This design was run with modified .lib files in place of the original ASAP7 PDK's. Gate delays, capacitances and power were changed (see the excerpt below), so these are not the results of the original ASAP7. The PDK's .lef, .gds and wire RC files are unchanged.

$ cat config.mk
export PLATFORM = asap7
export DESIGN_NAME = pdm_word_decimator
export DESIGN_NICKNAME = d
export VERILOG_FILES = /design/src/rtl/pdm_word_decimator.sv
export SDC_FILE = /design/constraint.sdc
export NUM_CORES = 1
export LEC_CHECK = 0
export BUFFER_PORTS_ARGS = -buffer_cell BUFx2_ASAP7_75t_R
export CAP_MARGIN = 0
export CORE_ASPECT_RATIO = 1.25
export CORE_MARGIN = 1.2
export CORE_UTILIZATION = 55
export CORNER = TC
export CTS_CLUSTER_SIZE = 24
export DETAILED_ROUTE_END_ITERATION = 10
export GPL_ROUTABILITY_DRIVEN = 0
export PLACE_DENSITY_LB_ADDON = 0.05
export SLEW_MARGIN = 40
export SYNTH_ARGS = -nofsm -noshare
export SYNTH_HDL_FRONTEND = slang
export SYNTH_SLANG_ARGS = --single-unit
export TC_NLDM_LIB_FILES = /design/modified/asap7sc7p5t_AO_RVT_TT_nldm_211120.lib /design/modified/asap7sc7p5t_INVBUF_RVT_TT_nldm_220122.lib /design/modified/asap7sc7p5t_OA_RVT_TT_nldm_211120.lib /design/modified/asap7sc7p5t_SIMPLE_RVT_TT_nldm_211120.lib /design/modified/asap7sc7p5t_SEQ_RVT_TT_nldm_220123.lib
$ cat constraint.sdc
# times in ps, capacitances in fF
create_clock -name clock_i -period 1070 [get_ports clock_i]
set_input_delay 321 -clock clock_i [delete_from_list [all_inputs] [get_ports clock_i]]
set_output_delay 321 -clock clock_i [all_outputs]
set_load 2 [all_outputs]
$ cat src/rtl/pdm_word_decimator.sv
// Boxcar decimator for packed PDM words: popcount each word, sum a window of
// words into a saturated signed PCM sample, and buffer samples in a FWFT FIFO.
module pdm_word_decimator #(
  parameter int WORD_LENGTH      = 16,
  parameter int WORDS_PER_SAMPLE = 4,
  parameter int SAMPLE_WIDTH     = 12,
  parameter int FIFO_DEPTH       = 8
) (
  input  logic                           clock_i,
  input  logic                           reset_i,
  input  logic [WORD_LENGTH-1:0]         word_i,
  input  logic                           word_valid_i,
  output logic signed [SAMPLE_WIDTH-1:0] sample_o,
  output logic                           sample_valid_o,
  input  logic                           sample_ready_i,
  output logic [$clog2(FIFO_DEPTH):0]    fifo_count_o,
  output logic                           overflow_o
);

  localparam int PC_W       = $clog2(WORD_LENGTH + 1);
  localparam int FULL_SCALE = WORD_LENGTH * WORDS_PER_SAMPLE;
  localparam int ACC_W      = $clog2(FULL_SCALE + 1);
  localparam int RAW_W      = ACC_W + 2;
  localparam int CNT_W      = (WORDS_PER_SAMPLE > 1) ? $clog2(WORDS_PER_SAMPLE) : 1;
  localparam int PTR_W      = $clog2(FIFO_DEPTH);
  localparam int FCNT_W     = PTR_W + 1;
  localparam int SMAX       = (2 ** (SAMPLE_WIDTH - 1)) - 1;
  localparam int SMIN       = -(2 ** (SAMPLE_WIDTH - 1));
  localparam logic signed [RAW_W-1:0] FULL_RAW = RAW_W'(FULL_SCALE);

  function automatic logic [PC_W-1:0] popcount(input logic [WORD_LENGTH-1:0] w);
    logic [PC_W-1:0] n;
    n = '0;
    for (int i = 0; i < WORD_LENGTH; i++) n = n + PC_W'(w[i]);
    return n;
  endfunction

  function automatic logic signed [SAMPLE_WIDTH-1:0] saturate(input logic signed [RAW_W-1:0] r);
    int rv;
    rv = int'(r);
    if (rv > SMAX)      return SAMPLE_WIDTH'(SMAX);
    else if (rv < SMIN) return SAMPLE_WIDTH'(SMIN);
    else                return SAMPLE_WIDTH'(rv);
  endfunction

  // Stage 1: popcount of the incoming word
  logic [PC_W-1:0] pc_p1_q;
  logic            vld_p1_q;

  always_ff @(posedge clock_i) begin
    if (reset_i) begin
      pc_p1_q  <= '0;
      vld_p1_q <= 1'b0;
    end else begin
      vld_p1_q <= word_valid_i;
      if (word_valid_i) pc_p1_q <= popcount(word_i);
    end
  end

  // Stage 2: window accumulation, sample formation and FIFO push
  logic [ACC_W-1:0]               acc_q, acc_d, sum_p1;
  logic [CNT_W-1:0]               word_cnt_q, word_cnt_d;
  logic                           close_p1;
  logic signed [RAW_W-1:0]        raw_p1;
  logic signed [SAMPLE_WIDTH-1:0] push_val;

  assign sum_p1   = acc_q + ACC_W'(pc_p1_q);
  assign close_p1 = vld_p1_q && (word_cnt_q == CNT_W'(WORDS_PER_SAMPLE - 1));
  // Ones minus zeros over the window equals 2*ones - total bits.
  assign raw_p1   = $signed({1'b0, sum_p1, 1'b0}) - FULL_RAW;
  assign push_val = saturate(raw_p1);

  always_comb begin
    acc_d      = acc_q;
    word_cnt_d = word_cnt_q;
    if (vld_p1_q) begin
      if (close_p1) begin
        acc_d      = '0;
        word_cnt_d = '0;
      end else begin
        acc_d      = sum_p1;
        word_cnt_d = word_cnt_q + CNT_W'(1);
      end
    end
  end

  always_ff @(posedge clock_i) begin
    if (reset_i) begin
      acc_q      <= '0;
      word_cnt_q <= '0;
    end else begin
      acc_q      <= acc_d;
      word_cnt_q <= word_cnt_d;
    end
  end

  // Output FIFO, first-word-fall-through
  logic signed [SAMPLE_WIDTH-1:0] mem [FIFO_DEPTH];
  logic [PTR_W-1:0]  wr_q, wr_d, rd_q, rd_d;
  logic [FCNT_W-1:0] count_q, count_d;
  logic              ovf_q, ovf_d;
  logic              empty, full, pop, push_ok;

  assign empty   = (count_q == '0);
  assign full    = (count_q == FCNT_W'(FIFO_DEPTH));
  assign pop     = !empty && sample_ready_i;
  // A full FIFO still takes the new sample when the head leaves on the same edge.
  assign push_ok = close_p1 && (!full || pop);

  always_comb begin
    wr_d    = wr_q + PTR_W'(push_ok);
    rd_d    = rd_q + PTR_W'(pop);
    count_d = count_q + FCNT_W'(push_ok) - FCNT_W'(pop);
    ovf_d   = ovf_q || (close_p1 && full && !pop);
  end

  always_ff @(posedge clock_i) begin
    if (reset_i) begin
      wr_q    <= '0;
      rd_q    <= '0;
      count_q <= '0;
      ovf_q   <= 1'b0;
    end else begin
      wr_q    <= wr_d;
      rd_q    <= rd_d;
      count_q <= count_d;
      ovf_q   <= ovf_d;
    end
  end

  always_ff @(posedge clock_i) begin
    if (push_ok) mem[wr_q] <= push_val;
  end

  assign sample_o       = empty ? '0 : mem[rd_q];
  assign sample_valid_o = !empty;
  assign fifo_count_o   = count_q;
  assign overflow_o     = ovf_q;

endmodule

$ cat asap7_excerpts/config.mk
# Some lines of asap7/config.mk
# The design's config.mk overrides what is set with ?=.
export DONT_USE_CELLS          = *x1p*_ASAP7* *xp*_ASAP7*
export DONT_USE_CELLS          += SDF* ICG*
export IO_PLACER_H             ?= M4
export IO_PLACER_V             ?= M5
export PLACE_DENSITY ?= 0.60
export MIN_ROUTING_LAYER       ?= M2
export MIN_CLK_ROUTING_LAYER   ?= M4
export MAX_ROUTING_LAYER       ?= M7
$ cat asap7_excerpts/tech.lef
# Some lines of asap7/lef/asap7_tech_1x_201209.lef
LAYER M1
  TYPE ROUTING ;
  DIRECTION VERTICAL ;
  PITCH 0.036 ;
  WIDTH 0.018 ;
END M1
LAYER M2
  TYPE ROUTING ;
  DIRECTION HORIZONTAL ;
  WIDTH 0.018 ;
  PITCH 0.045 0.036 ;
END M2
LAYER M3
  TYPE ROUTING ;
  DIRECTION VERTICAL ;
  PITCH 0.036 ;
  WIDTH 0.018 ;
END M3
LAYER M4
  TYPE ROUTING ;
  DIRECTION HORIZONTAL ;
  PITCH 0.048 ;
  WIDTH 0.024 ;
END M4
LAYER M5
  TYPE ROUTING ;
  DIRECTION VERTICAL ;
  PITCH 0.048 ;
  WIDTH 0.024 ;
END M5
LAYER M6
  TYPE ROUTING ;
  DIRECTION HORIZONTAL ;
  PITCH 0.064 ;
  WIDTH 0.032 ;
END M6
LAYER M7
  TYPE ROUTING ;
  DIRECTION VERTICAL ;
  PITCH 0.064 ;
  WIDTH 0.032 ;
  TYPE ROUTING ;
  DIRECTION VERTICAL ;
END M7
# Some lines of asap7/lef/asap7sc7p5t_28_R_1x_220121a.lef
SITE asap7sc7p5t
  CLASS CORE ;
  SIZE 0.054 BY 0.270 ;
END asap7sc7p5t
$ cat asap7_excerpts/setRC.tcl
# Some lines of asap7/setRC.tcl
# kohm/um and fF/um, for estimates until the routed wires are extracted.
set_layer_rc -layer M2 -resistance 4.62311E-02 -capacitance 1.84542E-01
set_layer_rc -layer M3 -resistance 3.63251E-02 -capacitance 1.53955E-01
set_layer_rc -layer M4 -resistance 2.03083E-02 -capacitance 1.89434E-01
set_layer_rc -layer M5 -resistance 1.93005E-02 -capacitance 1.71593E-01
set_layer_rc -layer M6 -resistance 1.18619E-02 -capacitance 1.76146E-01
set_layer_rc -layer M7 -resistance 1.25311E-02 -capacitance 1.47030E-01
set_wire_rc -signal -resistance 3.23151E-02 -capacitance 1.73323E-01
set_wire_rc -clock -resistance 5.13971E-02 -capacitance 1.44549E-01
$ cat asap7_excerpts/modified/cells.lib
/* modified .lib: these are not the original PDK's values */
/* Excerpt of the modified library that the flow read. Cells: for some kinds of gate, the type with
   the most instances after synthesis (run 1). It also covers part of the worst setup path after
   synthesis (run 1). Some of that path's arcs have their delay table, with only the index points
   near the path's slews and loads. Where several tables fit an arc's edges, the slowest sets its
   delay; tables that set no delay on this path are left out. The other tables are samples, cut to
   their first index points. Units and nominal conditions, the same in each file, are given once.
   Other cells, attributes and tables are omitted. */
/* /design/modified/asap7sc7p5t_AO_RVT_TT_nldm_211120.lib (modified) */
library (asap7sc7p5t_AO_RVT_TT_nldm_211120) {
  delay_model : table_lookup;
  capacitive_load_unit (1,ff);
  leakage_power_unit : "1pW";
  time_unit : "1ps";
  voltage_unit : "1V";
  input_threshold_pct_fall : 50;
  input_threshold_pct_rise : 50;
  nom_voltage : 0.7;
  output_threshold_pct_fall : 50;
  output_threshold_pct_rise : 50;
  slew_lower_threshold_pct_fall : 10;
  slew_lower_threshold_pct_rise : 10;
  slew_upper_threshold_pct_fall : 90;
  slew_upper_threshold_pct_rise : 90;
  lu_table_template (delay_template_7x7_x1) {
    variable_1 : input_net_transition;
    variable_2 : total_output_net_capacitance;
  }
  cell (AO21x1_ASAP7_75t_R) {
    area : 0.08748;
    leakage_power () {
      value : 75.2265;
    }
    pin (Y) {
      direction : output;
      function : "(A1 * A2) + (B)";
      max_capacitance : 46.08;
    }
    pin (A1) {
      direction : input;
      capacitance : 0.517103;
    }
    pin (A2) {
      direction : input;
      capacitance : 0.530119;
    }
    pin (B) {
      direction : input;
      capacitance : 0.530785;
    }
  }
  cell (AOI21x1_ASAP7_75t_R) {
    area : 0.11664;
    pin (Y) {
      direction : output;
      function : "(!A1 * !B) + (!A2 * !B)";
      max_capacitance : 23.04;
      timing () {
        related_pin : "A2";
        timing_sense : negative_unate;
        timing_type : combinational;
        cell_rise (delay_template_7x7_x1) {
          index_1 ("5, 10, 20");
          index_2 ("0.36, 0.72");
          values ( \
            "8.63994, 10.0483", \
            "10.0009, 11.3922", \
            "12.2197, 13.834" \
          );
        }
      }
    }
    pin (A1) {
      direction : input;
      capacitance : 1.03464;
    }
    pin (A2) {
      direction : input;
      capacitance : 0.895859;
    }
    pin (B) {
      direction : input;
      capacitance : 1.05496;
    }
  }
}
/* /design/modified/asap7sc7p5t_INVBUF_RVT_TT_nldm_220122.lib (modified) */
library (asap7sc7p5t_INVBUF_RVT_TT_nldm_211120) {
  lu_table_template (delay_template_7x7_x1) {
    variable_1 : input_net_transition;
    variable_2 : total_output_net_capacitance;
  }
  cell (BUFx2_ASAP7_75t_R) {
    area : 0.0729;
    leakage_power () {
      value : 49.1134;
    }
    pin (Y) {
      direction : output;
      function : "A";
      max_capacitance : 92.16;
      timing () {
        related_pin : "A";
        timing_sense : positive_unate;
        timing_type : combinational;
        cell_rise (delay_template_7x7_x1) {
          index_1 ("5, 10, 20");
          index_2 ("1.44, 2.88");
          values ( \
            "20.9097, 25.0035", \
            "23.1046, 27.1124", \
            "27.0934, 31.1283" \
          );
        }
      }
    }
    pin (A) {
      direction : input;
      capacitance : 0.603735;
    }
  }
  cell (INVx1_ASAP7_75t_R) {
    area : 0.04374;
    leakage_power () {
      value : 17.9056;
    }
    pin (Y) {
      direction : output;
      function : "!A";
      max_capacitance : 46.08;
      timing () {
        related_pin : "A";
        timing_sense : negative_unate;
        timing_type : combinational;
        cell_rise (delay_template_7x7_x1) {
          index_1 ("5, 10, 20, 40, 80");
          index_2 ("0.72, 1.44, 2.88, 5.76");
          values ( \
            "7.59787, 10.8254, 17.1331, 29.6732", \
            "9.5693, 12.7775, 19.0442, 31.6118", \
            "12.7525, 16.7955, 23.2811, 35.7033", \
            "17.2589, 22.7685, 31.0597, 43.9581", \
            "23.1922, 30.9356, 42.6148, 59.7516" \
          );
        }
      }
    }
    pin (A) {
      direction : input;
      capacitance : 0.719116;
    }
  }
}
/* /design/modified/asap7sc7p5t_OA_RVT_TT_nldm_211120.lib (modified) */
library (asap7sc7p5t_OA_RVT_TT_nldm_211120) {
  lu_table_template (delay_template_7x7_x1) {
    variable_1 : input_net_transition;
    variable_2 : total_output_net_capacitance;
  }
  power_lut_template (power_template_7x7_x1) {
    variable_1 : input_transition_time;
    variable_2 : total_output_net_capacitance;
  }
  cell (OA21x2_ASAP7_75t_R) {
    area : 0.10206;
    leakage_power () {
      value : 129.81;
    }
    pin (Y) {
      direction : output;
      function : "(A1 * B) + (A2 * B)";
      max_capacitance : 92.16;
      internal_power () {
        related_pin : "B";
        when : "(!A1 * A2)";
        rise_power (power_template_7x7_x1) {
          index_1 ("5, 10, 20");
          index_2 ("1.44, 2.88");
          values ( \
            "0.223122, 0.233904", \
            "0.218365, 0.228822", \
            "0.212989, 0.217831" \
          );
        }
      }
    }
    pin (A1) {
      direction : input;
      capacitance : 0.587965;
    }
    pin (A2) {
      direction : input;
      capacitance : 0.619984;
    }
    pin (B) {
      direction : input;
      capacitance : 0.607013;
    }
  }
  cell (OA31x2_ASAP7_75t_R) {
    area : 0.2187;
    pin (Y) {
      direction : output;
      function : "(A1 * B1) + (A2 * B1) + (A3 * B1)";
      max_capacitance : 92.16;
      timing () {
        related_pin : "B1";
        timing_sense : positive_unate;
        timing_type : combinational;
        when : "(A1 * !A2 * !A3)";
        cell_fall (delay_template_7x7_x1) {
          index_1 ("10, 20");
          index_2 ("1.44, 2.88");
          values ( \
            "29.2741, 33.5792", \
            "33.2119, 37.502" \
          );
        }
      }
    }
    pin (A1) {
      direction : input;
      capacitance : 0.934661;
    }
    pin (A2) {
      direction : input;
      capacitance : 0.939496;
    }
    pin (A3) {
      direction : input;
      capacitance : 1.12746;
    }
    pin (B1) {
      direction : input;
      capacitance : 0.531908;
    }
  }
}
/* /design/modified/asap7sc7p5t_SIMPLE_RVT_TT_nldm_211120.lib (modified) */
library (asap7sc7p5t_SIMPLE_RVT_TT_nldm_211120) {
  lu_table_template (delay_template_7x7_x1) {
    variable_1 : input_net_transition;
    variable_2 : total_output_net_capacitance;
  }
  power_lut_template (power_template_7x7_x1) {
    variable_1 : input_transition_time;
    variable_2 : total_output_net_capacitance;
  }
  cell (AND2x2_ASAP7_75t_R) {
    area : 0.08748;
    leakage_power () {
      value : 116.833;
    }
    pin (Y) {
      direction : output;
      function : "(A * B)";
      max_capacitance : 92.16;
      timing () {
        related_pin : "A";
        timing_sense : positive_unate;
        timing_type : combinational;
        cell_rise (delay_template_7x7_x1) {
          index_1 ("5, 10, 20");
          index_2 ("1.44, 2.88");
          values ( \
            "15.3048, 18.127", \
            "16.2589, 19.0726", \
            "18.0771, 20.886" \
          );
        }
      }
    }
    pin (A) {
      direction : input;
      capacitance : 0.44466;
    }
    pin (B) {
      direction : input;
      capacitance : 0.484216;
    }
  }
  cell (FAx1_ASAP7_75t_R) {
    area : 0.20412;
    leakage_power () {
      value : 91.2413;
    }
    pin (CON) {
      direction : output;
      function : "(!A * !B) + (!A * !CI) + (!B * !CI)";
      max_capacitance : 46.08;
    }
    pin (SN) {
      direction : output;
      function : "(A * B * !CI) + (A * !B * CI) + (!A * B * CI) + (!A * !B * !CI)";
      max_capacitance : 46.08;
      timing () {
        related_pin : "CON";
        timing_sense : negative_unate;
        timing_type : combinational_rise;
        when : "(!A * !B * CI)";
        cell_rise (delay_template_7x7_x1) {
          index_1 ("40, 80");
          index_2 ("0.72, 1.44");
          values ( \
            "26.9322, 33.8537", \
            "35.5571, 45.2684" \
          );
        }
      }
    }
    pin (A) {
      direction : input;
      capacitance : 1.84523;
    }
    pin (B) {
      direction : input;
      capacitance : 2.01668;
    }
    pin (CI) {
      direction : input;
      capacitance : 1.5094;
    }
  }
  cell (NAND2x1_ASAP7_75t_R) {
    area : 0.08748;
    leakage_power () {
      value : 57.4784;
    }
    pin (Y) {
      direction : output;
      function : "(!A) + (!B)";
      max_capacitance : 46.08;
      timing () {
        related_pin : "A";
        timing_sense : negative_unate;
        timing_type : combinational;
        cell_rise (delay_template_7x7_x1) {
          index_1 ("20, 40, 80");
          index_2 ("1.44, 2.88, 5.76");
          values ( \
            "27.9442, 36.6363, 53.7258", \
            "37.7272, 47.8963, 65.1452", \
            "51.9228, 65.4886, 86.9369" \
          );
        }
      }
      internal_power () {
        related_pin : "B";
        rise_power (power_template_7x7_x1) {
          index_1 ("5, 10");
          index_2 ("0.72, 1.44");
          values ( \
            "0.191956, 0.199592", \
            "0.184404, 0.190387" \
          );
        }
      }
    }
    pin (A) {
      direction : input;
      capacitance : 1.20802;
    }
    pin (B) {
      direction : input;
      capacitance : 1.2082;
    }
  }
  cell (NOR2x1_ASAP7_75t_R) {
    area : 0.08748;
    leakage_power () {
      value : 47.5964;
    }
    pin (Y) {
      direction : output;
      function : "(!A * !B)";
      max_capacitance : 46.08;
      timing () {
        related_pin : "A";
        timing_sense : negative_unate;
        timing_type : combinational;
        cell_rise (delay_template_7x7_x1) {
          index_1 ("5, 10");
          index_2 ("0.72, 1.44, 2.88");
          values ( \
            "8.83134, 11.501, 16.7604", \
            "10.2621, 12.9529, 18.2395" \
          );
        }
      }
    }
    pin (A) {
      direction : input;
      capacitance : 1.30177;
    }
    pin (B) {
      direction : input;
      capacitance : 1.32233;
    }
  }
  cell (OR3x1_ASAP7_75t_R) {
    area : 0.08748;
    leakage_power () {
      value : 70.1384;
    }
    pin (Y) {
      direction : output;
      function : "(A) + (B) + (C)";
      max_capacitance : 46.08;
      timing () {
        related_pin : "B";
        timing_sense : positive_unate;
        timing_type : combinational;
        cell_fall (delay_template_7x7_x1) {
          index_1 ("5, 10, 20, 40");
          index_2 ("0.72, 1.44");
          values ( \
            "24.9615, 28.2366", \
            "25.9992, 29.2621", \
            "28.1792, 31.4434", \
            "32.2562, 35.5603" \
          );
        }
      }
    }
    pin (A) {
      direction : input;
      capacitance : 0.668405;
    }
    pin (B) {
      direction : input;
      capacitance : 0.62496;
    }
    pin (C) {
      direction : input;
      capacitance : 0.625283;
    }
  }
  cell (TIELOx1_ASAP7_75t_R) {
    area : 0.04374;
    leakage_power () {
      value : 0.943686;
    }
    pin (L) {
      direction : output;
      function : "0";
    }
  }
  cell (XNOR2x2_ASAP7_75t_R) {
    area : 0.16038;
    leakage_power () {
      value : 111.172;
    }
    pin (Y) {
      direction : output;
      function : "(A * B) + (!A * !B)";
      max_capacitance : 92.16;
      timing () {
        related_pin : "A";
        timing_sense : negative_unate;
        timing_type : combinational;
        when : "!B";
        cell_fall (delay_template_7x7_x1) {
          index_1 ("20, 40, 80");
          index_2 ("1.44, 2.88");
          values ( \
            "30.0606, 32.8808", \
            "33.6962, 36.5202", \
            "38.7857, 41.599" \
          );
        }
      }
    }
    pin (A) {
      direction : input;
      capacitance : 0.982382;
    }
    pin (B) {
      direction : input;
      capacitance : 0.949751;
    }
  }
}
/* /design/modified/asap7sc7p5t_SEQ_RVT_TT_nldm_220123.lib (modified) */
library (asap7sc7p5t_SEQ_RVT_TT_nldm_220123) {
  lu_table_template (delay_template_7x7) {
    variable_1 : input_net_transition;
    variable_2 : total_output_net_capacitance;
  }
  power_lut_template (passive_power_template_7x1) {
    variable_1 : input_transition_time;
  }
  cell (DFFHQNx1_ASAP7_75t_R) {
    area : 0.2916;
    leakage_power () {
      value : 142.437;
    }
    pin (QN) {
      direction : output;
      function : "IQN";
      max_capacitance : 46.08;
      timing () {
        related_pin : "CLK";
        timing_sense : non_unate;
        timing_type : rising_edge;
        cell_rise (delay_template_7x7) {
          index_1 ("5, 10, 20");
          index_2 ("0.72, 1.44");
          values ( \
            "47.3545, 52.2761", \
            "49.0974, 54.0246", \
            "52.3883, 57.3169" \
          );
        }
      }
    }
    pin (CLK) {
      direction : input;
      capacitance : 0.526957;
      internal_power () {
        when : "(!D * !QN)";
        fall_power (passive_power_template_7x1) {
          index_1 ("5, 10");
          values ( \
            "0.568099, 0.564701" \
          );
        }
      }
    }
    pin (D) {
      direction : input;
      capacitance : 0.620292;
    }
    ff (IQN,IQNN) {
      clocked_on : "CLK";
      next_state : "!D";
    }
  }
}
# results with the modified .lib
Word-level counts from Yosys, hierarchy flattened. Memories as Yosys holds them, arrays and structs flattened. A register that Yosys moved wholly into a read port is not among the register bits. Cells that the tools add are included.

RAM bits: 96. Word-level logic and storage cells: 54. Output and inout bits: 18. Register bits after elaboration: 26. Input port bits: 20. Memories: 1.

Memory list: mem (words 8, width 12, rd ports 1, clocked after memory_dff 1, write ports 1, RTL line 98) `logic signed [SAMPLE_WIDTH-1:0] mem [FIFO_DEPTH];`.

$lt $le $gt $ge: 2. Reductions and logical operators: 11. Muxes and demuxes: 8. Equal/unequal tests: 2. Add/subtract/negate cells: 22.

Operators with widths (number): $add 5x1->5 (11); $mux 12 (3); $gt 9x12->1 const B (1); $lt 9x12->1 const B (1); $sub 8x7->9 const B (1); $add 7x5->7 (1); $mux 7 (1); $add 3x1->3 (2); $add 4x1->5 (1); $logic_and 1x1->1 (5); $add 3x1->4 (1); $add 4x1->4 (1); $eq 4x4->1 const B (1); $logic_not 4->1 (1); $sub 4x1->4 (1); $add 2x1->3 (1); $logic_not 1->1 (3); $mux 3 (1); $add 1x1->2 (1); $add 2x1->2 const B (1); $eq 2x2->1 const B (1); $logic_or 1x1->1 (2); $mux 1 (2); $mux 2 (1).

Depth between registers and ports, before layout. Gate-level depths: netlist (run 1).

Depth after elaboration: 15. Depth in mapped cells: 15. Depth with buffers taken out: 15.

Worst setup path after synthesis (run 1). No wires, ideal clock.

Kind: input to register. Start: in word_i[7]. End: reg pc_p1_q[2]. Data required time: 1049.0 ps. Path slack: 90.5 ps. Stages on the path: 15. Arrival time: 958.5 ps. Setup time: 21.0 ps. Path through: INVx1 -> FAx1 -> INVx1 -> FAx1 -> INVx1 -> FAx1 -> INVx1 -> FAx1 -> NAND2x1 -> INVx1 -> FAx1 -> XNOR2x2 -> OA31x2 -> OR3x1 -> AOI21x1.

Longest elaborated chain between the ends: 9.

RTL lines: start: declaration (RTL line 11) `input logic [WORD_LENGTH-1:0] word_i,`; $add 5x1->5 (9 in a row) (RTL line 34) `for (int i = 0; i < WORD_LENGTH; i++) n = n + PC_W'(w[i]);`; end signal: assignment (RTL line 56) `if (word_valid_i) pc_p1_q <= popcount(word_i);`; end: declaration (RTL line 47) `logic [PC_W-1:0] pc_p1_q;`.

Every way passes these cells. A chain may end at the register's enable or synchronous reset.

Worst setup path in the final report (run 1).
Start: in word_i[1]. End: reg pc_p1_q[2].

Longest elaborated chain between the ends: 15.

RTL lines (RTL line): $add 1x1->2 (34); $add 2x1->3 (34); $add 3x1->4 (34); $add 4x1->5 (34); $add 5x1->5 (11 in a row) (34).

Every way passes these cells.

The excerpt's cells in the synthesized netlist (run 1).
Instances and area: DFFHQNx1 (number 90, area of all instances 26.244 sq um); NAND2x1 (number 87, area of all instances 7.611 sq um); INVx1 (number 86, area of all instances 3.762 sq um); OA21x2 (number 66, area of all instances 6.736 sq um); OR3x1 (number 25, area of all instances 2.187 sq um); AO21x1 (number 22, area of all instances 1.925 sq um); BUFx2 (number 22, area of all instances 1.604 sq um); AND2x2 (number 20, area of all instances 1.750 sq um); NOR2x1 (number 19, area of all instances 1.662 sq um); XNOR2x2 (number 15, area of all instances 2.406 sq um); FAx1 (number 14, area of all instances 2.858 sq um); AOI21x1 (number 3, area of all instances 0.350 sq um); OA31x2 (number 1, area of all instances 0.219 sq um); TIELOx1 (number 1, area of all instances 0.044 sq um); types not in the excerpt (19) (number 96, area of all instances 11.474 sq um); total (number 567, area of all instances 70.830 sq um).

Slew, load and delay along the worst setup path after synthesis (run 1). No wires, ideal clock.

Kind: input to register. Input arrival: 321.0 ps.

Arc by arc: INVx1 (arc A to Y, edge in and out fall to rise, slew at the input 0.0 ps, output load 2.02 fF, cell delay 11.4 ps, output arrival 332.4 ps); FAx1 (arc B to CON, edge in and out rise to fall, slew at the input 21.5 ps, output load 3.83 fF, cell delay 48.5 ps, output arrival 380.9 ps); FAx1 (arc CON to SN, edge in and out fall to rise, slew at the input 74.3 ps, output load 0.72 fF, cell delay 34.3 ps, output arrival 415.2 ps); INVx1 (arc A to Y, edge in and out rise to fall, slew at the input 44.8 ps, output load 2.02 fF, cell delay 23.5 ps, output arrival 438.7 ps); FAx1 (arc B to CON, edge in and out fall to rise, slew at the input 26.2 ps, output load 3.99 fF, cell delay 66.0 ps, output arrival 504.7 ps); FAx1 (arc CON to SN, edge in and out rise to fall, slew at the input 114.5 ps, output load 0.72 fF, cell delay 33.3 ps, output arrival 537.9 ps); INVx1 (arc A to Y, edge in and out fall to rise, slew at the input 44.6 ps, output load 2.02 fF, cell delay 27.2 ps, output arrival 565.1 ps); FAx1 (arc B to CON, edge in and out rise to fall, slew at the input 31.7 ps, output load 2.02 fF, cell delay 39.5 ps, output arrival 604.6 ps); FAx1 (arc CON to SN, edge in and out fall to rise, slew at the input 50.2 ps, output load 0.72 fF, cell delay 29.1 ps, output arrival 633.7 ps); INVx1 (arc A to Y, edge in and out rise to fall, slew at the input 45.5 ps, output load 1.51 fF, cell delay 20.9 ps, output arrival 654.6 ps); FAx1 (arc CI to CON, edge in and out fall to rise, slew at the input 23.0 ps, output load 2.56 fF, cell delay 48.2 ps, output arrival 702.8 ps); FAx1 (arc CON to SN, edge in and out rise to fall, slew at the input 79.4 ps, output load 2.09 fF, cell delay 43.6 ps, output arrival 746.4 ps); NAND2x1 (arc A to Y, edge in and out fall to rise, slew at the input 61.6 ps, output load 1.69 fF, cell delay 47.5 ps, output arrival 793.9 ps); INVx1 (arc A to Y, edge in and out rise to fall, slew at the input 50.3 ps, output load 1.51 fF, cell delay 21.7 ps, output arrival 815.5 ps); FAx1 (arc CI to CON, edge in and out fall to rise, slew at the input 24.0 ps, output load 1.70 fF, cell delay 40.1 ps, output arrival 855.6 ps); XNOR2x2 (arc A to Y, edge in and out rise to fall, slew at the input 68.5 ps, output load 1.42 fF, cell delay 37.3 ps, output arrival 892.9 ps); OA31x2 (arc B1 to Y, edge in and out fall to fall, slew at the input 10.4 ps, output load 0.62 fF, cell delay 27.0 ps, output arrival 919.9 ps); OR3x1 (arc B to Y, edge in and out fall to fall, slew at the input 11.0 ps, output load 0.90 fF, cell delay 27.0 ps, output arrival 946.9 ps); AOI21x1 (arc A2 to Y, edge in and out fall to rise, slew at the input 12.3 ps, output load 0.62 fF, cell delay 11.6 ps, output arrival 958.5 ps).

Arrival time: 958.5 ps. Data required time: 1049.0 ps. Path slack: 90.5 ps.

# results with the modified .lib
==> results of run 1 <==
-- kinds of logic (layout without fill, tap and decap cells) --
kind of cell / after synthesis / after routing / synth area share [%]
buffers and inverters: 121 / 156 / 10.0
AO/OA/AOI/OAI: 134 / 134 / 20.2
other: 1 / 1 / 0.0618
adder cells (fa/ha/maj): 15 / 15 / 4.22
XOR/XNOR: 19 / 19 / 4.30
AND/OR/NAND/NOR: 187 / 187 / 24.1
flip-flops: 90 / 90 / 37.1
-- registers in the layout, summed over array words and instances (netlist names) --
| signal | flops |
|---|---|
| overflow_o | 1 |
| mem | 64 |
| word_cnt_q | 2 |
| fifo_count_o | 4 |
| vld_p1_q | 1 |
| acc_q | 7 |
| wr_q | 3 |
| pc_p1_q | 5 |
| rd_q | 3 |
-- worst min path at each step --
| stage | start | end | slack (ps) |
|---|---|---|---|
| 3_3_place_gp | overflow_o$_SDFF_PP0_ | overflow_o$_SDFF_PP0_ | 54 |
| 6_report | overflow_o$_SDFF_PP0_ | overflow_o$_SDFF_PP0_ | 54 |
| 5_1_grt | overflow_o$_SDFF_PP0_ | overflow_o$_SDFF_PP0_ | 55 |
| 3_5_place_dp | overflow_o$_SDFF_PP0_ | overflow_o$_SDFF_PP0_ | 55 |
| 2_1_floorplan | overflow_o$_SDFF_PP0_ | overflow_o$_SDFF_PP0_ | 52 |
| 4_1_cts | overflow_o$_SDFF_PP0_ | overflow_o$_SDFF_PP0_ | 55 |
-- report_power, final --
group          switching [mW]  total, mW  internal, mW
Clock                  0.0368     0.0724        0.0356
Combinational          0.0730      0.170        0.0973
Sequential             0.0168      0.126         0.109
-- worst reg2reg max path, delay by kind of cell, from the launching register on --
kind | cells | stage delay (ps)
fa+ha+maj | 4 | 185
flops | 1 | 77
compound gates | 1 | 28
buf+inv | 7 | 193
simple gates | 2 | 40
-- layout make-up --
type / instances / share of cell area [%]
flip-flops and latches: 90 / 34.4
tie cells: 1 / 0.0573
repair buffers: 54 / 5.48
clock inverters: 3 / 0.229
multi-input cells: 355 / 49.1
inverters: 86 / 4.93
clock buffers: 13 / 2.29
well taps: 92 / 3.52
-- metal layers --
layer	share of wire, %	wire length [um]	global-route usage (%)
M7	0	0	0
M6	0	0	0
M4	6.5	79	2.57
M3	52	642	17.9
M2	40	484	16.4
M5	1.3	16	1.69
-- cell usage in the layout (no fill, tap or decap), types with 4 or more instances in the layout --
master / instances
DFFHQNx1: 89
NAND2x1: 87
INVx1: 86
OA21x2: 66
BUFx2: 50
OA211x2: 36
OR3x1: 25
AO21x1: 22
AND2x2: 20
NOR2x1: 19
XNOR2x2: 15
FAx1: 14
AND3x1: 13
BUFx4: 9
OR4x1: 7
AND4x1: 6
OR2x2: 4
XOR2x2: 4
==> impl_metrics.json, run 1 <==
{
  "syn-mean-instance-area_um2": 0.125,
  "clockBufferDepth": 2,
  "reg2reg_depth": 14,
  "drv_slew": 0,
  "period_share_pct": 90.2,
  "grt_pass1_wl_um": 2000,
  "timing.final.hold_violations": 0,
  "antenna_cells": 0,
  "ios": 38,
  "clk_pin_slew_ps": 35,
  "synth-seq-cells": 90,
  "vias": 4478,
  "fin_nets": 631,
  "dpl_worst_slack_ps": 8.88,
  "wire_per_inst_um": 1.76,
  "track_usage_pct": 8.02,
  "yosys_warnings": 1,
  "power.density_nw_per_um2": 4830,
  "synthesis.nets": 601,
  "cpMostUsedCell": "FAx1",
  "grt_pass1_vias": 4374,
  "die_w_um": 12.6,
  "drt_wl_total_um": 1220,
  "critical_path_required_ps": 1135,
  "h-tree-depth": 3,
  "cp_slowest_cell": "FAx1",
  "cp_num_cells": 14,
  "maxSlewHeadroom_pct": 40.2,
  "cts_tree": "done",
  "clk-insertion-delay-late_ps": 83,
  "vias_per_cell": 6.45,
  "max_cap_viol_count": 0,
  "status": "complete, no violations",
  "yosys-top-cells-area": "DFFHQNx1, NAND2x1, OA21x2, OA211x2, INVx1",
  "whs_path_depth": 1,
  "synth_top_area_cell": "DFFHQNx1",
  "hp-class": "reg -> reg",
  "grt_max_degree": 47,
  "seq_area_um2": 26.3,
  "finalCriticalPeriod_ps": 965,
  "postRouteAntennaNets": 0,
  "dr.pass1.iters": 4,
  "cts_resized": 0,
  "grt_remaining_overflow": 0,
  "rows": 46,
  "multiInputGateArea_um2": 37.4,
  "max_freq_mhz": 1040,
  "worst_slew_pin_slew_ps": 191,
  "start_kind": "input pin",
  "cp_cell_sequence": "BUFx2 > FAx1 > FAx1 > INVx1 > FAx1 > INVx1 > FAx1 > NAND2x1 > INVx1 > FAx1 > XNOR2x2 > OA31x2 > OR3x1 > AOI21x1",
  "start_util_pct": 56.5,
  "place.port_buffers": 36,
  "cts_setup_buffers": 0,
  "cts_buffers": 9,
  "finClkSkew_ps": 5.74,
  "max-vdd-ir-drop_uv": 1910,
  "final_area_um2": 76.3,
  "end_kind": "flip-flop",
  "die_h_um": 15.1,
  "setup.worst_path.start": "word_i[1]",
  "total_leakage_power_nw": 44.1,
  "dp_cells": 676,
  "yosysSeqAreaShare_pct": 37.1,
  "fin_util_pct": 60.8,
  "cts-root-buf": "BUFx4",
  "netlist.area_leader.share_pct": 37.1,
  "worstPathMaxFanout": 6,
  "hpwlAfterDp_um": 895,
  "synthFlopType": "DFFHQNx1",
  "tns_ps": 0,
  "hold_buffers": 0,
  "dieArea_um2": 189,
  "cp-endpoint": "pc_p1_q[2]$_SDFFE_PP0P_",
  "postSynthCellCount": 567,
  "finalPower_mw": 0.368,
  "core_um2": 125,
  "path_delay_family": "adder cells",
  "cts.sinks": 90,
  "drc": 0,
  "fill_cells": 716,
  "r2r-start": "pc_p1_q[0]$_SDFFE_PP0P_",
  "arrival_ps": 1031,
  "crit_type": "in -> reg",
  "dpl-instance-area_um2": 74.1,
  "final_cells": 694,
  "setup_viol": 0,
  "drt_iter0_drc": 66,
  "syn2layout_area_growth_pct": 7.72,
  "syn_area_um2": 70.8,
  "synth.distinct_cells": 33,
  "rsz0062_at_grt": "false",
  "synth.most_common_cell": "DFFHQNx1",
  "reg2reg_slack_ps": 535,
  "reg2reg_to": "mem[5][5]$_DFFE_PP_",
  "crit_path_max_incr_delay_ps": 119,
  "fin_hold_ws_ps": 53.8,
  "drive_gt1_share_pct": 37.2,
  "synth_common_cells": "DFFHQNx1, NAND2x1, INVx1, OA21x2, OA211x2",
  "setup_ws_ps": 105,
  "crit_buf_inv": 4,
  "ys_async_sr_fraction_pct": 0
}
Power figures use the tool's default switching activity.
==> run 2: changes to the inputs <==
--- a/config.mk
+++ b/config.mk
@@ -7,7 +7,6 @@
 export LEC_CHECK = 0
 export BUFFER_PORTS_ARGS = -buffer_cell BUFx2_ASAP7_75t_R
 export CAP_MARGIN = 0
-export CORE_ASPECT_RATIO = 1.25
 export CORE_MARGIN = 1.2
 export CORE_UTILIZATION = 55
 export CORNER = TC
# results with the modified .lib
==> impl_metrics.json, run 2 (synthesis gave the netlist of run 1 again) <==
{
  "final_cells": 681,
  "place.port_buffers": 36,
  "die_h_um": 13.7,
  "postRouteAntennaNets": 0,
  "crit_path_max_incr_delay_ps": 120,
  "cts_resized": 0,
  "cts_buffers": 9,
  "worstPathMaxFanout": 6,
  "h-tree-depth": 3,
  "drt_iter0_drc": 107,
  "cts_setup_buffers": 0,
  "finalCriticalPeriod_ps": 970,
  "dpl_worst_slack_ps": 11.1,
  "maxSlewHeadroom_pct": 43.2,
  "rsz0062_at_grt": "false",
  "start_util_pct": 56.7,
  "antenna_cells": 0,
  "grt_pass1_wl_um": 2020,
  "end_kind": "flip-flop",
  "max_cap_viol_count": 0,
  "clk_pin_slew_ps": 33,
  "combPwrFrac_pct": 47.9,
  "drt_wl_total_um": 1230,
  "crit_type": "in -> reg",
  "total_leakage_power_nw": 43.6,
  "setup_viol": 0,
  "start_kind": "input pin",
  "largest-register": "mem",
  "vias": 4601,
  "hpwlAfterDp_um": 852,
  "fin_nets": 629,
  "finClkSkew_ps": 5.83,
  "cts_tree": "done",
  "dieArea_um2": 189,
  "wire_per_inst_um": 1.81,
  "syn2layout_area_growth_pct": 6.52,
  "p_int_mw": 0.237,
  "cp_cell_sequence": "BUFx2 > FAx1 > FAx1 > INVx1 > FAx1 > INVx1 > FAx1 > NAND2x1 > INVx1 > FAx1 > XNOR2x2 > OA31x2 > OR3x1 > AOI21x1",
  "fin_util_pct": 60.4,
  "grt_max_degree": 33,
  "die_w_um": 13.7,
  "ios": 38,
  "critical_path_required_ps": 1134,
  "max-vdd-ir-drop_uv": 2470,
  "grt_remaining_overflow": 0,
  "drc": 0,
  "grt_pass1_vias": 4317,
  "cp_slowest_cell": "FAx1",
  "p_seq_share_pct": 34.0,
  "dr.pass1.iters": 4,
  "layout_commonest_cell": "DFFHQNx1",
  "timing.final.hold_violations": 0,
  "period_share_pct": 90.7,
  "finalPower_mw": 0.362,
  "largestRegisters": "mem: 64 flops, acc_q: 7 flops, pc_p1_q: 5 flops",
  "crit_buf_inv": 4,
  "worst_slew_pin_slew_ps": 182,
  "final_cell_mix": "DFFHQNx1, NAND2x1, INVx1, OA21x2, BUFx2",
  "vias_per_cell": 6.76,
  "cts-root-buf": "BUFx4",
  "cpMostUsedCell": "FAx1",
  "dp_cells": 664,
  "hp-class": "reg -> reg",
  "core_um2": 125,
  "p_switching_mw": 0.126,
  "drv_slew": 0,
  "power.share.switching_pct": 34.7,
  "power.density_nw_per_um2": 4800,
  "drive_gt1_share_pct": 36.9,
  "max_freq_mhz": 1030,
  "cts.sinks": 90,
  "clk-insertion-delay-late_ps": 82,
  "clockBufferDepth": 2,
  "path_delay_family": "adder cells",
  "rows": 41,
  "arrival_ps": 1034,
  "setup_ws_ps": 99.8,
  "hold_buffers": 0,
  "tns_ps": 0,
  "track_usage_pct": 8.15,
  "status": "complete, no violations",
  "p_clk_share_pct": 18.2,
  "largest_reg_flops": 64
}
## run 2: cell count changes in the layout (fill, tap and decap cells not counted)
cell      before  now
BUFx2         50   51
BUFx4f         1    4
BUFx6f         3    0
DFFHQNx2       0    1
BUFx3          2    1
BUFx16f        2    1
INVx2          3    1
DFFHQNx3       1    0
## run 2: metal layers
layer  vias to the layer above  global-route usage (%)  wire length [um]  share of wire [%]
M7                           -                       0                 0                  0
M6                           0                       0                 0                  0
M5                           0                    2.91                38                3.1
M4                          33                    1.76                81                6.6
M3                         175                    16.1               590                 48
M2                        2541                    19.1               521                 42
M1                        1852                       -                 -                  -
## run 2: power by group through the flow
stage                     sequential (mW)  combinational [mW]  clock [mW]
after floorplan                     0.119               0.151           0
after global placement              0.129               0.166           0
after detailed placement            0.129               0.173           0
after CTS                           0.124               0.173      0.0665
after global routing                0.124               0.181      0.0695
final                               0.123               0.173      0.0658
## run 2: path summary, 6_finish.rpt
check	cells past startpoint	slack (ps)	startpoint	end
setup / recovery	14	100	word_i[1]	pc_p1_q[2]$_SDFFE_PP0P_
hold / removal	1	54	overflow_o$_SDFF_PP0_	overflow_o$_SDFF_PP0_
setup reg to reg	14	533	pc_p1_q[0]$_SDFFE_PP0P_	mem[5][5]$_DFFE_PP_
hold reg to reg	1	54	overflow_o$_SDFF_PP0_	overflow_o$_SDFF_PP0_
## run 2: final cells by class
type / instances / area (um^2)
Sequential cell: 90 / 26.3
Clock inverter: 1 / 0.0583
Fill cell: 725 / 49.5
Tie cell: 1 / 0.0437
Timing Repair Buffer: 52 / 3.89
Inverter: 86 / 3.76
Tap cell: 82 / 2.39
Clock buffer: 14 / 1.62
Multi-Input combinational cell: 355 / 37.4
## run 2: through the flow
stage	hold WS, ps	cell area (um^2)
detailed placement	54.2	73.5
finish	53.5	75.5
CTS	54.2	75.2
global placement	54.1	72.6
global route	56.2	75.5
floorplan	52.5	70.8
## run 2: worst reg2reg max path, stage by stage, from the launching register on
cell and delay [ps]:
DFFHQNx1 77, NOR2x1 23, FAx1 33, INVx1 23
FAx1 32, INVx1 21, FAx1 32, INVx1 22
FAx1 92, BUFx2 44, BUFx2 28, BUFx2 27
BUFx2 26, NAND2x1 19, OA21x2 29
==> run 3: changes to the inputs <==
--- a/config.mk
+++ b/config.mk
@@ -8,7 +8,7 @@
 export BUFFER_PORTS_ARGS = -buffer_cell BUFx2_ASAP7_75t_R
 export CAP_MARGIN = 0
 export CORE_MARGIN = 1.2
-export CORE_UTILIZATION = 55
+export CORE_UTILIZATION = 45
 export CORNER = TC
 export CTS_CLUSTER_SIZE = 24
 export DETAILED_ROUTE_END_ITERATION = 10
# results with the modified .lib
==> impl_metrics.json, run 3 (synthesis gave the netlist of run 1 again) <==
{
  "dp_cells": 673,
  "hpwlAfterDp_um": 916,
  "arrival_ps": 1036,
  "crit_type": "in -> reg",
  "drive_gt1_share_pct": 37.1,
  "cts_resized": 0,
  "power.density_nw_per_um2": 4720,
  "core_um2": 152,
  "cts.sinks": 90,
  "critical_path_required_ps": 1135,
  "total_leakage_power_nw": 43.8,
  "grt_max_degree": 36,
  "period_share_pct": 90.8,
  "dpl-instance-area_um2": 74.0,
  "start_util_pct": 46.7,
  "track_usage_pct": 7.43,
  "drt_iter0_drc": 86,
  "wl_m2_um": 579,
  "maxSlewHeadroom_pct": 46.5,
  "final_cell_mix": "DFFHQNx1, NAND2x1, INVx1, OA21x2, BUFx2",
  "reg2reg_to": "mem[4][5]$_DFFE_PP_",
  "drt_wl_total_um": 1320,
  "layout_commonest_cell": "DFFHQNx1",
  "status": "complete, no violations",
  "cts_setup_buffers": 0,
  "clk_pin_slew_ps": 33,
  "syn2layout_area_growth_pct": 6.98,
  "max_freq_mhz": 1030,
  "timing.final.hold_violations": 0,
  "place.port_buffers": 36,
  "hold_end": "overflow_o$_SDFF_PP0_",
  "grt_pass1_vias": 4181,
  "hold_buffers": 0,
  "largest-register": "mem",
  "max_cap_viol_count": 0,
  "reg2reg_depth": 13,
  "die_h_um": 14.9,
  "r2r-start": "pc_p1_q[0]$_SDFFE_PP0P_",
  "reg2reg_slack_ps": 551,
  "hp-class": "reg -> reg",
  "largestRegisters": "mem: 64 flops, acc_q: 7 flops, pc_p1_q: 5 flops",
  "fin_hold_ws_ps": 53.9,
  "clockBufferDepth": 2,
  "end_kind": "flip-flop",
  "cts_tree": "done",
  "rows": 45,
  "vias_per_cell": 6.67,
  "fill_cells": 818,
  "final_area_um2": 75.8,
  "vias": 4609,
  "m3_length_um": 622,
  "die_w_um": 14.9,
  "dr.pass1.iters": 3,
  "cts_buffers": 9,
  "setup_viol": 0,
  "ios": 38,
  "h-tree-depth": 3,
  "fin_nets": 630,
  "finClkSkew_ps": 5.56,
  "grt_remaining_overflow": 0,
  "dieArea_um2": 223,
  "drv_slew": 0,
  "cts-root-buf": "BUFx4",
  "clk-insertion-delay-late_ps": 83,
  "postRouteAntennaNets": 0,
  "antenna_cells": 0,
  "rsz0062_at_grt": "false",
  "max-vdd-ir-drop_uv": 1070,
  "wl_m4_um": 82,
  "worst_slew_pin_slew_ps": 171,
  "final_cells": 691,
  "tns_ps": 0,
  "fin_util_pct": 50.0,
  "min_from": "overflow_o$_SDFF_PP0_",
  "wire_per_inst_um": 1.92,
  "largest_reg_flops": 64,
  "grt_pass1_wl_um": 2110,
  "drc": 0,
  "worstPathMaxFanout": 6,
  "finalCriticalPeriod_ps": 971,
  "start_kind": "input pin",
  "whs_path_depth": 1
}
[run 3: cell count changes in the layout (fill, tap and decap cells not counted), sizes merged]
cell / previous run / this run
BUF: 66 / 67
INV: 87 / 88
[run 3: worst max path at each step]
stage | start | endpoint | depth (start not counted)
6_report | word_i[1] | pc_p1_q[2]$_SDFFE_PP0P_ | 14
5_1_grt | word_i[1] | pc_p1_q[2]$_SDFFE_PP0P_ | 14
4_1_cts | word_i[1] | pc_p1_q[2]$_SDFFE_PP0P_ | 14
3_5_place_dp | word_i[1] | pc_p1_q[2]$_SDFFE_PP0P_ | 14
3_3_place_gp | word_i[1] | pc_p1_q[2]$_SDFFE_PP0P_ | 14
2_1_floorplan | word_i[7] | pc_p1_q[2]$_SDFFE_PP0P_ | 15
[run 3: through the flow]
stage / setup slack [ps] / power [mW]
floorplan: 90.5 / 0.270
global placement: 25.2 / 0.296
detailed placement: 8.04 / 0.303
CTS: 94.7 / 0.361
global route: 68.5 / 0.372
finish: 98.8 / 0.358
[run 3: power by group]
part | switching, mW | internal [mW] | total (mW) | leakage (nW)
sequential | 0.0130 | 0.109 | 0.122 | 12.1
combinational | 0.0783 | 0.0970 | 0.175 | 31.0
clock | 0.0358 | 0.0252 | 0.0610 | 0.612
total | 0.127 | 0.231 | 0.358 | 43.7
[run 3: worst max-delay path, stage by stage]
cell and delay [ps]:
BUFx2 22, FAx1 123, FAx1 120, INVx1 30, FAx1 71, INVx1 21, FAx1 96, NAND2x1 59
INVx1 24, FAx1 42, XNOR2x2 38, OA31x2 27, OR3x1 27, AOI21x1 12
[run 3: per-layer routing]
metal | GRT usage [%] | vias to the layer above | share of wire (%)
M7 | 0 | - | 0
M5 | 2.64 | 0 | 2.9
M2 | 17.5 | 2544 | 44
M4 | 1.96 | 31 | 6.2
M1 | - | 1855 | -
M6 | 0 | 0 | 0
M3 | 14.1 | 179 | 47
[run 3: layout make-up]
class,instances,area (um^2),area share [%]
Inverter,86,3.76,4.96
Clock buffer,14,1.37,1.81
Tap cell,90,2.62,3.46
Sequential cell,90,26.3,34.7
Multi-Input combinational cell,355,37.4,49.4
Tie cell,1,0.0437,0.0577
Clock inverter,2,0.146,0.192
Timing Repair Buffer,53,4.14,5.46
